### src/rtl/fft_out_serializer_pkg.sv
// Shared types and constants for the FFT output serializer.
// Build option FFT_OUT_MAG_EN (defined in the other files) adds the magnitude estimate.
package fft_pkg;
   localparam int FFT_N     = 4;
   localparam int WORD_W    = 2 ** FFT_N;
   localparam int FRAME_LEN = 8;

   typedef enum logic {IDLE, STREAM} state_e;

   typedef struct packed {
      logic signed [WORD_W-1:0] re;
      logic signed [WORD_W-1:0] im;
   } cplx_t;
endpackage

### src/rtl/fft_out_serializer_if.sv
// Frame-in / bin-stream-out bundle for fft_out_serializer.
// out_mag exists only when FFT_OUT_MAG_EN is defined.
interface fft_out_serializer_if #(parameter int N = 4);
   localparam int W = 2 ** N;

   logic                in_valid;
   logic                in_ready;
   logic signed [W-1:0] y0, y4;
   logic signed [W-1:0] yr1, yi1, yr2, yi2, yr3, yi3;
   logic signed [W-1:0] yr5, yi5, yr6, yi6, yr7, yi7;
   logic                out_valid;
   logic                out_ready;
   logic signed [W-1:0] out_re, out_im;
   logic [2:0]          out_idx;
   logic                out_last;
`ifdef FFT_OUT_MAG_EN
   logic [W:0]          out_mag;
`endif

   modport slave (
      input  in_valid, y0, y4, yr1, yi1, yr2, yi2, yr3, yi3,
             yr5, yi5, yr6, yi6, yr7, yi7, out_ready,
      output in_ready, out_valid, out_re, out_im, out_idx, out_last
`ifdef FFT_OUT_MAG_EN
      , output out_mag
`endif
   );

   modport master (
      output in_valid, y0, y4, yr1, yi1, yr2, yi2, yr3, yi3,
             yr5, yi5, yr6, yi6, yr7, yi7, out_ready,
      input  in_ready, out_valid, out_re, out_im, out_idx, out_last
`ifdef FFT_OUT_MAG_EN
      , input out_mag
`endif
   );
endinterface

### src/rtl/fft_mag_approx.sv
// Magnitude estimate max(|re|,|im|) + min(|re|,|im|)/2, saturating at W+1 bits.
// Used only when FFT_OUT_MAG_EN is defined.
module fft_mag_approx #(parameter int W = 16) (
   input  logic signed [W-1:0] re,
   input  logic signed [W-1:0] im,
   output logic        [W:0]   mag
);
   logic signed [W:0] re_x, im_x;
   logic        [W:0] abs_re, abs_im, mx, mn;
   logic      [W+1:0] sum;

   always_comb begin
      // one extra bit so the most negative input has a representable abs
      re_x   = {re[W-1], re};
      im_x   = {im[W-1], im};
      abs_re = (re_x < 0) ? $unsigned(-re_x) : $unsigned(re_x);
      abs_im = (im_x < 0) ? $unsigned(-im_x) : $unsigned(im_x);
      mx     = (abs_re >= abs_im) ? abs_re : abs_im;
      mn     = (abs_re >= abs_im) ? abs_im : abs_re;
      sum    = {1'b0, mx} + {2'b00, mn[W:1]};
      mag    = sum[W+1] ? '1 : sum[W:0];
   end
endmodule

### src/rtl/fft_out_serializer.sv
// Captures an 8-bin FFT frame in one cycle and streams it out one bin per cycle.
// Define FFT_OUT_MAG_EN to add the out_mag magnitude estimate.
//
// state  | meaning
// IDLE   | no frame held, ready to capture
// STREAM | frame held, emitting bin idx
module fft_out_serializer
   import fft_pkg::*;
#(
   parameter int N = FFT_N
) (
   input logic                 clk,
   input logic                 rst,
   fft_out_serializer_if.slave bus
);
   localparam int W = 2 ** N;

   state_e              state_q, state_d;
   logic [2:0]          idx_q, idx_d;
   logic signed [W-1:0] re_q [FRAME_LEN];
   logic signed [W-1:0] im_q [FRAME_LEN];
   logic signed [W-1:0] re_d [FRAME_LEN];
   logic signed [W-1:0] im_d [FRAME_LEN];
   logic signed [W-1:0] in_re [FRAME_LEN];
   logic signed [W-1:0] in_im [FRAME_LEN];
   logic                out_valid, fire, last_fire, in_ready, capture;

   always_comb begin
      in_re = '{bus.y0, bus.yr1, bus.yr2, bus.yr3, bus.y4, bus.yr5, bus.yr6, bus.yr7};
      in_im = '{'0, bus.yi1, bus.yi2, bus.yi3, '0, bus.yi5, bus.yi6, bus.yi7};
   end

   // in_ready looks through to out_ready so a new frame lands on the last beat
   assign out_valid = (state_q == STREAM);
   assign fire      = out_valid && bus.out_ready;
   assign last_fire = fire && (idx_q == 3'd7);
   assign in_ready  = (state_q == IDLE) || last_fire;
   assign capture   = bus.in_valid && in_ready;

   always_comb begin
      state_d = state_q;
      idx_d   = idx_q;
      re_d    = re_q;
      im_d    = im_q;
      if (capture) begin
         state_d = STREAM;
         idx_d   = 3'd0;
         re_d    = in_re;
         im_d    = in_im;
      end else if (last_fire) begin
         state_d = IDLE;
         idx_d   = 3'd0;
      end else if (fire) begin
         idx_d   = idx_q + 3'd1;
      end
   end

   always_ff @(posedge clk) begin
      if (rst) begin
         state_q <= IDLE;
         idx_q   <= 3'd0;
         for (int i = 0; i < FRAME_LEN; i++) begin
            re_q[i] <= '0;
            im_q[i] <= '0;
         end
      end else begin
         state_q <= state_d;
         idx_q   <= idx_d;
         re_q    <= re_d;
         im_q    <= im_d;
      end
   end

   assign bus.in_ready  = in_ready;
   assign bus.out_valid = out_valid;
   assign bus.out_re    = re_q[idx_q];
   assign bus.out_im    = im_q[idx_q];
   assign bus.out_idx   = idx_q;
   assign bus.out_last  = out_valid && (idx_q == 3'd7);

`ifdef FFT_OUT_MAG_EN
   fft_mag_approx #(.W(W)) u_mag (
      .re  (re_q[idx_q]),
      .im  (im_q[idx_q]),
      .mag (bus.out_mag)
   );
`endif
endmodule

### src/flat_wrapper.sv
// flat-port wrapper written by rule: the top's interface ports become plain ports
module fft_out_serializer_flat import fft_pkg::*;
#(
   parameter int N = FFT_N
)
  (clk, rst, bus_in_valid, bus_y0, bus_y4, bus_yr1, bus_yi1, bus_yr2, bus_yi2, bus_yr3, bus_yi3, bus_yr5, bus_yi5, bus_yr6, bus_yi6, bus_yr7, bus_yi7, bus_out_ready, bus_in_ready, bus_out_valid, bus_out_re, bus_out_im, bus_out_idx, bus_out_last);
  fft_out_serializer_if #(.N(N)) bus_i ();
  input logic clk;
  input logic rst;
  input wire logic [$bits(bus_i.in_valid)-1:0] bus_in_valid;
  input wire logic [$bits(bus_i.y0)-1:0] bus_y0;
  input wire logic [$bits(bus_i.y4)-1:0] bus_y4;
  input wire logic [$bits(bus_i.yr1)-1:0] bus_yr1;
  input wire logic [$bits(bus_i.yi1)-1:0] bus_yi1;
  input wire logic [$bits(bus_i.yr2)-1:0] bus_yr2;
  input wire logic [$bits(bus_i.yi2)-1:0] bus_yi2;
  input wire logic [$bits(bus_i.yr3)-1:0] bus_yr3;
  input wire logic [$bits(bus_i.yi3)-1:0] bus_yi3;
  input wire logic [$bits(bus_i.yr5)-1:0] bus_yr5;
  input wire logic [$bits(bus_i.yi5)-1:0] bus_yi5;
  input wire logic [$bits(bus_i.yr6)-1:0] bus_yr6;
  input wire logic [$bits(bus_i.yi6)-1:0] bus_yi6;
  input wire logic [$bits(bus_i.yr7)-1:0] bus_yr7;
  input wire logic [$bits(bus_i.yi7)-1:0] bus_yi7;
  input wire logic [$bits(bus_i.out_ready)-1:0] bus_out_ready;
  output wire logic [$bits(bus_i.in_ready)-1:0] bus_in_ready;
  output wire logic [$bits(bus_i.out_valid)-1:0] bus_out_valid;
  output wire logic [$bits(bus_i.out_re)-1:0] bus_out_re;
  output wire logic [$bits(bus_i.out_im)-1:0] bus_out_im;
  output wire logic [$bits(bus_i.out_idx)-1:0] bus_out_idx;
  output wire logic [$bits(bus_i.out_last)-1:0] bus_out_last;
  assign bus_i.in_valid = bus_in_valid;
  assign bus_i.y0 = bus_y0;
  assign bus_i.y4 = bus_y4;
  assign bus_i.yr1 = bus_yr1;
  assign bus_i.yi1 = bus_yi1;
  assign bus_i.yr2 = bus_yr2;
  assign bus_i.yi2 = bus_yi2;
  assign bus_i.yr3 = bus_yr3;
  assign bus_i.yi3 = bus_yi3;
  assign bus_i.yr5 = bus_yr5;
  assign bus_i.yi5 = bus_yi5;
  assign bus_i.yr6 = bus_yr6;
  assign bus_i.yi6 = bus_yi6;
  assign bus_i.yr7 = bus_yr7;
  assign bus_i.yi7 = bus_yi7;
  assign bus_i.out_ready = bus_out_ready;
  assign bus_in_ready = bus_i.in_ready;
  assign bus_out_valid = bus_i.out_valid;
  assign bus_out_re = bus_i.out_re;
  assign bus_out_im = bus_i.out_im;
  assign bus_out_idx = bus_i.out_idx;
  assign bus_out_last = bus_i.out_last;
  fft_out_serializer #(.N(N)) u_core (.clk(clk), .rst(rst), .bus(bus_i));
endmodule
### config.mk
export PLATFORM = asap7
export DESIGN_NAME = fft_out_serializer_flat
export DESIGN_NICKNAME = d
export VERILOG_FILES = /design/src/rtl/fft_out_serializer_pkg.sv /design/src/rtl/fft_out_serializer_if.sv /design/src/rtl/fft_mag_approx.sv /design/src/rtl/fft_out_serializer.sv /design/src/flat_wrapper.sv
export SDC_FILE = /design/constraint.sdc
export NUM_CORES = 1
export LEC_CHECK = 0
export BUFFER_PORTS_ARGS = -buffer_cell BUFx2_ASAP7_75t_R
export CAP_MARGIN = 20
export CORE_MARGIN = 2
export CORE_UTILIZATION = 51
export CORNER = TC
export CTS_CLUSTER_SIZE = 24
export DETAILED_ROUTE_END_ITERATION = 6
export GPL_ROUTABILITY_DRIVEN = 0
export PLACE_DENSITY = 0.86
export SLEW_MARGIN = 20
export SYNTH_ARGS = -nofsm -noshare
export SYNTH_HDL_FRONTEND = slang
export SYNTH_SLANG_ARGS = --single-unit
### constraint.sdc
# times in ps, capacitances in fF
create_clock -name clk -period 240 [get_ports clk]
set_input_delay 12 -clock clk [delete_from_list [all_inputs] [get_ports clk]]
set_output_delay 12 -clock clk [all_outputs]
set_load 0.5 [all_outputs]
==> metrics.md, run 1 <==
| Metric | Value |
|---|---|
| TritonCTS clock tree | built |
| Layout area overhead | 59.2% |
| Final WL | 7580 um |
| Max cap viols | 0 |
| Slew headroom | 44.0% |
| Worst-Skew Late Latency | 101 ps |
| Die Ht | 21.9 um |
| 1st-pass router iterations | 4 |
| WS Path Type | flop to output port |
| Net switching power | 0.862 mW |
| Final worst path period share | 159% |
| Core Footprint | 314 um^2 |
| Placed Instances | 1643 |
| Wire per inst | 3.00 um |
| Register area share after synthesis | 40.5% |
| Cell Pwr Density | 12000 nW/um^2 |
| Reg-to-reg critical path startpoint | u_core.bus.out_idx[1] |
| Synth area leader | DFFHQNx1 |
| Crit path required time | 228 ps |
| Yosys warning count | 1 |
| Gr usage total | 12.4% |
| Switching share of total power | 27.4% |
| End of the worst register-to-register path | u_core.im_q[75] |
| Syn Std Cell Area | 164 um^2 |
| # rows | 65 |
| Syn_area_per_cell | 0.124 um^2 |
| Min-delay worst type | input pin to flop |
| Port bufs | 265 |
| Slew Viols, Final | 0 |
| Hold Crit Depth | 4 |
| Layout fillers | 776 |
| Clock Power Share | 31.0% |
| CTS root buf | BUFx4 |
| Post-layout min period | 383 ps |
| Commonest cells after routing, fill and taps aside | 1031 x BUFx2, 306 x OA211x2, 242 x AO21x1 |
| HP Start | bus_yr2[3] |
| Status | finished, violations left |
| Initial Utilization | 52.3% |
| Int Pwr | 2.28 mW |
| PnR worst setup slack | -143 ps |
| Yosys reg bits | 228 |
| Total CTS buffers | 28 |
| Mapped Cells | 1326 |
| Antenna Cells | 0 |
| Peak supply drop | 4.24 mV |
| Final setup skew | 4.33 ps |
| FF-to-FF setup slack | -99 ps |
| Post-Syn Nets | 1554 |
| Yosys cell types | 27 |
| Total grt overflow | 0 |
| Clock Path Buffers | 3 |
| Critical Path Start Type | flop |
| First-pass GRT wire length | 7750 um |
| Vias in the first global route | 14300 |
| Final design utilization | 83.2% |
| Arr. time, crit path | 371 ps |
| Slew of the pin with the lowest slew margin | 179 ps |
| Clock sink count | 228 |
| DP Worst Slack | -51.5 ps |
| Clock H-tree levels | 1 |
| Achievable Freq | 2610 MHz |
| Detail Placement HPWL | 3320 um |
| DR iter-0 viols | 695 |
| Power share of the sequential group | 41.1% |
| Pin count of the biggest net entering global routing | 102 |
| Critical path endpoint category | output port |
| Hold path endpoint | u_core.re_q[83] |
| Clock-pin slew on the worst setup and hold paths | 18 ps |
| Final Setup Violations | 264 |
| DIE AREA | 481 um^2 |
| DR DRC count | 0 |
| Worst hold slack | -25.9 ps |
| R2R depth | 12 |
| Fin cells | 2528 |
| Via count | 19900 |
| Post-synth top area share | 40.5% |
| CP Max Fanout | 22 |
| Most common cell after layout, fill and taps aside | BUFx2 |
| Comb power frac | 27.9% |
| Hold Vio Cnt, Final | 85 |
| Synth area leaders | DFFHQNx1 41%, OA211x2 22%, AO21x1 13% |
| Setup_tns | -22365 ps |
| Violated checks | hold timing, setup timing |
| Via-per-instance ratio | 7.89 |
| Die X | 21.9 um |
| Routed Antenna Nets | 0 |
| Net count, final | 2607 |
| Share of layout cells above drive strength 1 | 65.4% |
| RSZ-0062 raised after global routing | true |
| Pleak | 256 nW |
| # IOs | 266 |
[routing by layer]
| metal | vias up | GRT usage, % | routed length, um |
|---|---|---|---|
| M7 | - | 0 | 5 |
| M6 | 2 | 0 | 0 |
| M5 | 2 | 5.28 | 725 |
| M4 | 574 | 4.57 | 1230 |
| M3 | 2639 | 24.9 | 3760 |
| M2 | 10000 | 25.8 | 1860 |
| M1 | 6709 | - | - |
[metrics by stage]
stage / area [um^2] / power, mW
finish: 261 / 3.14
global route: 261 / 3.17
CTS: 218 / 2.84
detailed placement: 183 / 1.83
global placement: 183 / 1.82
floorplan: 164 / 1.71
[worst max path at each step]
| stage | end | cells after the start | slack (ps) | startpoint |
|---|---|---|---|---|
| 3_5_place_dp | bus_out_im[4] | 6 | -51 | u_core.bus.out_idx[0] |
| 6_report | bus_out_im[6] | 6 | -143 | u_core.bus.out_idx[0] |
| 5_1_grt | bus_out_im[6] | 6 | -147 | u_core.bus.out_idx[0] |
| 2_1_floorplan | u_core.im_q[85] | 8 | -0.6 | u_core.bus.out_idx[1] |
| 3_3_place_gp | bus_out_im[4] | 6 | -46 | u_core.bus.out_idx[0] |
| 4_1_cts | bus_out_re[14] | 6 | -120 | u_core.bus.out_idx[0] |
[timing repair]
item | 4_1_cts | 5_1_grt
hold buffers | 342 | 422
endpoints found under the setup margin | 262 | 263
resized for setup | 28 | 130
pin swaps | 1 | 63
endpoints found under the hold margin | 228 | 228
setup buffers | 7 | 33
gates cloned | 4 | 30
[state kept, by name (all words and copies together) (netlist names)]
name                  count
u_core.im_q              96
u_core.bus.out_idx        3
u_core.re_q             128
u_core.bus.out_valid      1
[cells in the mapped netlist]
| cell type | number |
|---|---|
| OA21x2 | 1 |
| INVx2 | 2 |
| OR3x1 | 3 |
| AOI21x1 | 1 |
| INVx1 | 230 |
| AND4x1 | 1 |
| AND2x2 | 23 |
| OA22x2 | 15 |
| OAI22x1 | 15 |
| NOR2x1 | 3 |
| BUFx3 | 5 |
| OAI21x1 | 15 |
| NAND2x2 | 1 |
| AO31x2 | 1 |
| BUFx2 | 113 |
| AO21x1 | 242 |
| DFFHQNx1 | 228 |
| OA211x2 | 306 |
| NOR2x2 | 1 |
| AND5x1 | 1 |
| OR4x1 | 17 |
| BUFx12f | 3 |
| BUFx4f | 1 |
| XNOR2x2 | 1 |
| BUFx6f | 15 |
| NAND2x1 | 81 |
| AND3x1 | 1 |
[worst max-delay path, cell delays in order (launching register included)]
cell and delay (ps):
DFFHQNx3 84, BUFx10 37, NAND2x2 32, BUFx6f 31, OAI22x1 18, OA22x2 28, BUFx2 19
[power groups by stage]
stage / Clock, mW / Combinational, mW / Sequential [mW]
global route: 0.986 / 0.889 / 1.29
floorplan: 0 / 0.398 / 1.31
detailed placement: 0 / 0.508 / 1.32
CTS: 0.931 / 0.622 / 1.28
global placement: 0 / 0.504 / 1.32
finish: 0.973 / 0.876 / 1.29
[cell type report]
type / count / area, um^2 / area share (%)
clock buffer: 48 / 6.90 / 2.64
timing repair buffer: 1159 / 97.4 / 37.3
sequential: 228 / 66.5 / 25.5
inverter: 232 / 10.3 / 3.94
multi-input combinational: 730 / 76.1 / 29.1
tap: 130 / 3.79 / 1.45
clock inverter: 1 / 0.0729 / 0.0279
[cell families after synthesis]
| kind of cell | count (synthesis) | synth area share (%) |
|---|---|---|
| buf+inv | 369 | 13.4 |
| compound gates | 596 | 38.7 |
| simple gates | 132 | 7.29 |
| flops | 228 | 40.5 |
| xor+xnor | 1 | 0.0978 |
Note: power is estimated with default switching activity, not from simulation.
==> run 2, diff against run 1 <==
--- a/config.mk
+++ b/config.mk
@@ -7,7 +7,7 @@
 export LEC_CHECK = 0
 export BUFFER_PORTS_ARGS = -buffer_cell BUFx2_ASAP7_75t_R
 export CAP_MARGIN = 20
-export CORE_MARGIN = 2
+export CORE_MARGIN = 1.5
 export CORE_UTILIZATION = 51
 export CORNER = TC
 export CTS_CLUSTER_SIZE = 24
==> run 2 against run 1 <==
Effect of this change: the run still ends with hold timing, setup timing unresolved; register-to-register slack got worse by 20 ps; routed wire length is 4.5% higher; clock skew increased by 0.058 ps; via count rose by 2.5%; die area is 8.9% lower; critical endpoint is now bus_out_re[12]; sequential power is essentially flat; sequential share of layout area is 0.39 points lower; global-route usage is 2.7 points higher.
==> metrics.md, run 2 (synthesis results as in run 1) <==
| Metric | Value |
|---|---|
| Core Footprint | 314 um^2 (unchanged) |
| Arr. time, crit path | 360 ps (-10 ps) |
| Max cap viols | 0 (unchanged) |
| Slew headroom | 31.3% (-13 points) |
| Worst-Skew Late Latency | 99 ps (-2 ps) |
| Die X | 20.9 um (-4.6%) |
| Hold Vio Cnt, Final | 76 (-11%) |
| Most common cell after layout, fill and taps aside | BUFx2 |
| Min-delay worst type | input pin to flop |
| RSZ-0062 raised after global routing | true |
| Clock sink count | 228 (unchanged) |
| Biggest register | u_core.re_q |
| Peak supply drop | 5.82 mV (+37%) |
| Layout fillers | 778 (+0.26%) |
| Worst Setup SP | u_core.bus.out_idx[1] |
| Final Setup Violations | 264 (unchanged) |
| Layout area overhead | 61.7% |
| Crit path required time | 228 ps (about the same) |
| Share of layout cells above drive strength 1 | 65.8% (+0.38 points) |
| Final setup skew | 4.39 ps (+0.0576 ps) |
| CTS root buf | BUFx4 |
| CP Max Fanout | 14 (-36%) |
| Final worst path period share | 155% (-4.4 points) |
| Cell Pwr Density | 11900 nW/um^2 (-0.73%) |
| Die Ht | 20.9 um (-4.6%) |
| Reg-to-reg critical path startpoint | u_core.bus.out_idx[0] |
| Pleak | 263 nW (+2.9%) |
| Clock H-tree levels | 1 (unchanged) |
| Setup_tns | -26298 ps (-3933 ps) |
| Detail Placement HPWL | 3110 um (-6.4%) |
| Clock Path Buffers | 3 (unchanged) |
| Post-layout min period | 372 ps (-10.5 ps) |
| WS Path Type | flop to output port |
| FF-to-FF setup slack | -118 ps (-20 ps) |
| Via count | 20400 (+2.5%) |
| First-pass GRT wire length | 8460 um (+9.2%) |
| 1st-pass router iterations | 4 (unchanged) |
| DR iter-0 viols | 646 (-7.1%) |
| Slew Viols, Final | 0 (unchanged) |
| Critical path endpoint category | output port |
| Wire per inst | 3.10 um (+3.4%) |
| Routed Antenna Nets | 0 (unchanged) |
| Number of flip-flops in the largest register | 128 (unchanged) |
| DR DRC count | 0 (unchanged) |
| DP Worst Slack | -27.3 ps (+24.2 ps) |
| # rows | 65 (unchanged) |
| Net count, final | 2633 (+1.0%) |
| Port bufs | 265 (unchanged) |
| Antenna Cells | 0 (unchanged) |
| Slew of the pin with the lowest slew margin | 220 ps (+40.7 ps) |
| Violated checks | hold timing, setup timing |
| Final WL | 7930 um (+4.5%) |
| Vias in the first global route | 15400 (+7.6%) |
| Pin count of the biggest net entering global routing | 90 (-12%) |
| Gr usage total | 15.2% (+2.7 points) |
| Worst hold slack | -20.7 ps (+5.21 ps) |
| Initial Utilization | 52.3% (unchanged) |
| Status | finished, violations left |
| PnR worst setup slack | -132 ps (+10.5 ps) |
| HP Start | bus_y4[15] |
| Achievable Freq | 2690 MHz (+2.8%) |
| TritonCTS clock tree | built |
| Clock-pin slew on the worst setup and hold paths | 17 ps (about the same) |
| Total grt overflow | 0 (unchanged) |
| DIE AREA | 438 um^2 (-8.9%) |
| Commonest cells after routing, fill and taps aside | 1041 x BUFx2, 306 x OA211x2, 242 x AO21x1 |
| Via-per-instance ratio | 8.00 (+1.4%) |
| Total CTS buffers | 27 (-3.6%) |
| # IOs | 266 (unchanged) |
| Critical Path Start Type | flop |
run 2: cell count changes in the layout (fill, tap and decap cells not counted), sizes merged:
cell,delta
NAND2,-1
BUF,+28
run 2: final timing paths:
kind                                         endpoint  cells past startpoint
worst max-delay path                   bus_out_re[12]                      5
worst min-delay path                  u_core.re_q[63]                      4
worst max register to register        u_core.re_q[21]                     12
worst min register to register  u_core.bus.out_idx[0]                      3
run 2: report_power, final:
group          total, mW  switching [mW]  internal, mW  leakage [nW]
Clock              0.961           0.451         0.509          8.75
Sequential          1.29          0.0615          1.23          51.8
Combinational      0.914           0.372         0.542           203
Total               3.17           0.885          2.28           263
run 2: layout make-up:
type / instances / area (um^2) / share of cell area (%)
repair inverters: 1 / 0.0875 / 0.0330
clock buffers: 49 / 6.81 / 2.57
multi-input cells: 729 / 75.8 / 28.6
well taps: 130 / 3.79 / 1.43
flip-flops and latches: 228 / 66.5 / 25.1
repair buffers: 1186 / 102 / 38.4
inverters: 232 / 10.3 / 3.90
run 2: worst max-delay path, stage by stage, from the launching register on:
cell and delay [ps]:
DFFHQNx2 60, BUFx3 25, NOR2x1 43, OA211x2 68, OR4x1 41, BUFx2 21
run 2: timing repair:
action / CTS / global route
endpoints found under the hold margin: 228 / 228
hold buffers: 354 / 427
setup buffers: 29 / 5
resized for setup: 186 / 27
gates cloned: 42 / 7
endpoints found under the setup margin: 261 / 264
pin swaps: 37 / 10
run 2: routing by layer:
layer / track usage, % / wire length, um
M2: 30.0 / 1860
M3: 32.9 / 4010
M4: 4.58 / 1230
M6: 0 / 5
M5: 6.04 / 813
M7: 0 / 15
run 2: stage by stage:
step                power (mW)  util (%)  std cells  cell area, um^2  hold WS, ps
floorplan                 1.71         -       1326              164         6.71
global placement          1.82      58.4       1643              183         30.1
detailed placement        1.82      58.4       1643              183         30.3
CTS                       2.91      73.9       2116              232        -54.9
global route              3.19      84.5       2555              265        -24.1
finish                    3.17      84.5       2555              265        -20.7
==> run 3, diff against run 2 <==
--- a/config.mk
+++ b/config.mk
@@ -13,6 +13,7 @@
 export CTS_CLUSTER_SIZE = 24
 export DETAILED_ROUTE_END_ITERATION = 6
 export GPL_ROUTABILITY_DRIVEN = 0
+export GPL_TIMING_DRIVEN = 0
 export PLACE_DENSITY = 0.86
 export SLEW_MARGIN = 20
 export SYNTH_ARGS = -nofsm -noshare
==> run 3 against run 2 <==
Effect of this change: the run still ends with hold timing, setup timing unresolved; clock skew grew 3.4 ps; non-clock buffer count increased by 52; die area unchanged; critical endpoint is now bus_out_re[10].
==> metrics.md, run 3 (synthesis results as in run 1) <==
| Metric | Value |
|---|---|
| Arr. time, crit path | 352 ps (-8 ps) |
| Placed Instances | 1721 (+4.7%) |
| Pleak | 259 nW (-1.6%) |
| Gr usage total | 14.1% (-1.0 points) |
| Crit path required time | 228 ps (about the same) |
| Total CTS buffers | 28 (+3.7%) |
| Clock sink count | 228 (unchanged) |
| Clock H-tree levels | 1 (unchanged) |
| Detail Placement HPWL | 3610 um (+16%) |
| Final worst path period share | 152% (-3.5 points) |
| M3 usage | 29.4% (-3.5 points) |
| Vias in the first global route | 14800 (-3.3%) |
| Cell Pwr Density | 11600 nW/um^2 (-3.0%) |
| Critical Path Start Type | flop |
| FF-to-FF setup slack | -74 ps (+45 ps) |
| GRT busiest layer | M2 |
| Multi-input logic area | 75.8 um^2 (about the same) |
| Peak supply drop | 4.19 mV (-28%) |
| Via-per-instance ratio | 7.83 (-2.1%) |
| Clock-pin slew on the worst setup and hold paths | 18 ps (about the same) |
| Reg-to-reg critical path startpoint | u_core.bus.out_idx[2] |
| Critical path endpoint category | output port |
| Via count | 20400 (-0.32%) |
| Min-delay worst type | input pin to flop |
| Achievable Freq | 2750 MHz (+2.3%) |
| Worst path slowest cell | DFFHQNx1 |
| Antenna Cells | 0 (unchanged) |
| Routed Antenna Nets | 0 (unchanged) |
| Fin cells | 2601 (+1.8%) |
| Final design utilization | 84.2% (-0.32 points) |
| CP Max Fanout | 10 (-4) |
| DR iter-0 viols | 609 (-5.7%) |
| HP Start | bus_yi6[4] |
| Number of flip-flops in the largest register | 128 (unchanged) |
| Share of layout cells above drive strength 1 | 66.2% (+0.39 points) |
| Layout fillers | 855 (+9.9%) |
| PnR worst setup slack | -124 ps (+8.44 ps) |
| 1st-pass router iterations | 4 (unchanged) |
| Total Power | 3.06 mW (-3.3%) |
| Violated checks | hold timing, setup timing |
| Core Footprint | 314 um^2 (unchanged) |
| M4 Track Usage GR | 3.86% (-0.72 points) |
| Wire per inst | 2.91 um (-6.3%) |
| Biggest register | u_core.re_q |
| Net count, final | 2685 (+2.0%) |
| # rows | 65 (unchanged) |
| CTS root buf | BUFx4 |
| Most used cell along the critical path | BUFx6f |
| Final WL | 7560 um (-4.6%) |
| Final Setup Violations | 263 (-0.38%) |
| Die Ht | 20.9 um (unchanged) |
| Most common cell after layout, fill and taps aside | BUFx2 |
| Slowest Stage Delay on Critical Path | 59 ps (-9 ps) |
| Commonest cells after routing, fill and taps aside | 1109 x BUFx2, 306 x OA211x2, 242 x AO21x1 |
| WS Path Type | flop to output port |
| End of the worst register-to-register path | u_core.re_q[22] |
| Hold Vio Cnt, Final | 57 (-25%) |
| Clock Path Buffers | 3 (unchanged) |
| Final setup skew | 7.77 ps (+3.39 ps) |
| Crit-path cells | BUFx6f > BUFx6f > BUFx6f > OA211x2 > OR4x1 > BUFx2 |
| DR DRC count | 0 (unchanged) |
| Worst Setup SP | u_core.bus.out_idx[0] |
| Worst hold slack | -24.6 ps (-3.93 ps) |
| R2R depth | 10 (-2) |
| DIE AREA | 438 um^2 (unchanged) |
| Port bufs | 265 (unchanged) |
| Routing usage on M2 | 30.3% (+0.28 points) |
| Slew headroom | 81.5% (+50 points) |
| TritonCTS clock tree | built |
| Layout area overhead | 61.1% |
| Slew Viols, Final | 0 (unchanged) |
| Pin count of the biggest net entering global routing | 14 (-84%) |
| First-pass GRT wire length | 7880 um (-6.9%) |
| Slew of the pin with the lowest slew margin | 59.3 ps (-160 ps) |
| Reg area | 66.5 um^2 (about the same) |
| Max cap viols | 0 (unchanged) |
| Hold path endpoint | u_core.im_q[20] |
| Worst-Skew Late Latency | 103 ps (+4 ps) |
| Status | finished, violations left |
| Die X | 20.9 um (unchanged) |
| DP Worst Slack | -47.7 ps (-20.5 ps) |
| Initial Utilization | 52.3% (unchanged) |
| # IOs | 266 (unchanged) |
| Total grt overflow | 0 (unchanged) |
| RSZ-0062 raised after global routing | true |
| Post-layout min period | 364 ps (-8.44 ps) |
| Setup_tns | -16849 ps (+9448 ps) |
| Hold Crit Depth | 4 (unchanged) |
[run 3: layer usage]
metal | vias to the layer above | wire length, um | share of wire (%)
M7 | - | 16 | 0.21
M4 | 676 | 1220 | 16
M3 | 2744 | 3740 | 49
M6 | 8 | 10 | 0.13
M2 | 10100 | 1870 | 25
M5 | 11 | 702 | 9.3
M1 | 6859 | - | -
[run 3: area by class of cell]
class                           instances  area share, %
Buffer                                137           6.69
Clock buffer                           43           2.29
Clock inverter                          1         0.0276
Inverter                              232           3.91
Multi-Input combinational cell        729           28.7
Sequential cell                       228           25.2
Tap cell                              130           1.43
Timing Repair Buffer                 1101           31.8
[run 3: how the worst max path moves through the flow]
stage	to	cells after the start	slack [ps]
after CTS	bus_out_re[3]	7	-109
after global placement	bus_out_re[3]	7	-47
after global routing	bus_out_re[11]	7	-129
after detailed placement	bus_out_re[3]	7	-48
final	bus_out_re[10]	6	-124
after floorplan	u_core.im_q[85]	8	-0.6
[run 3: power breakdown]
group / switching, mW / internal (mW) / total [mW]
clock: 0.433 / 0.459 / 0.892
combinational: 0.357 / 0.520 / 0.877
sequential: 0.0607 / 1.23 / 1.29
[run 3: critical path, delay by kind of cell, from the launching register on]
kind	cells	cell delay (ps)
buffers and inverters	4	105
flip-flops	1	59
AO/OA/AOI/OAI	1	35
AND/OR/NAND/NOR	1	42
[run 3: timing repair]
| action | in CTS | in global routing |
|---|---|---|
| setup endpoints to repair | 255 | 261 |
| setup buffers | 11 | 13 |
| pin swaps | 9 | 5 |
| endpoints found under the hold margin | 228 | 228 |
| hold buffers | 358 | 434 |
| cloned | 6 | 15 |
| gates resized for setup | 159 | 106 |
[run 3: per-stage QoR]
stage	hold WS, ps	instance area (um^2)
5_1_grt	-28.1	264
4_1_cts	-56.2	225
6_report	-24.6	264
3_3_place_gp	25.7	187
3_5_place_dp	25.7	187
2_1_floorplan	6.71	164
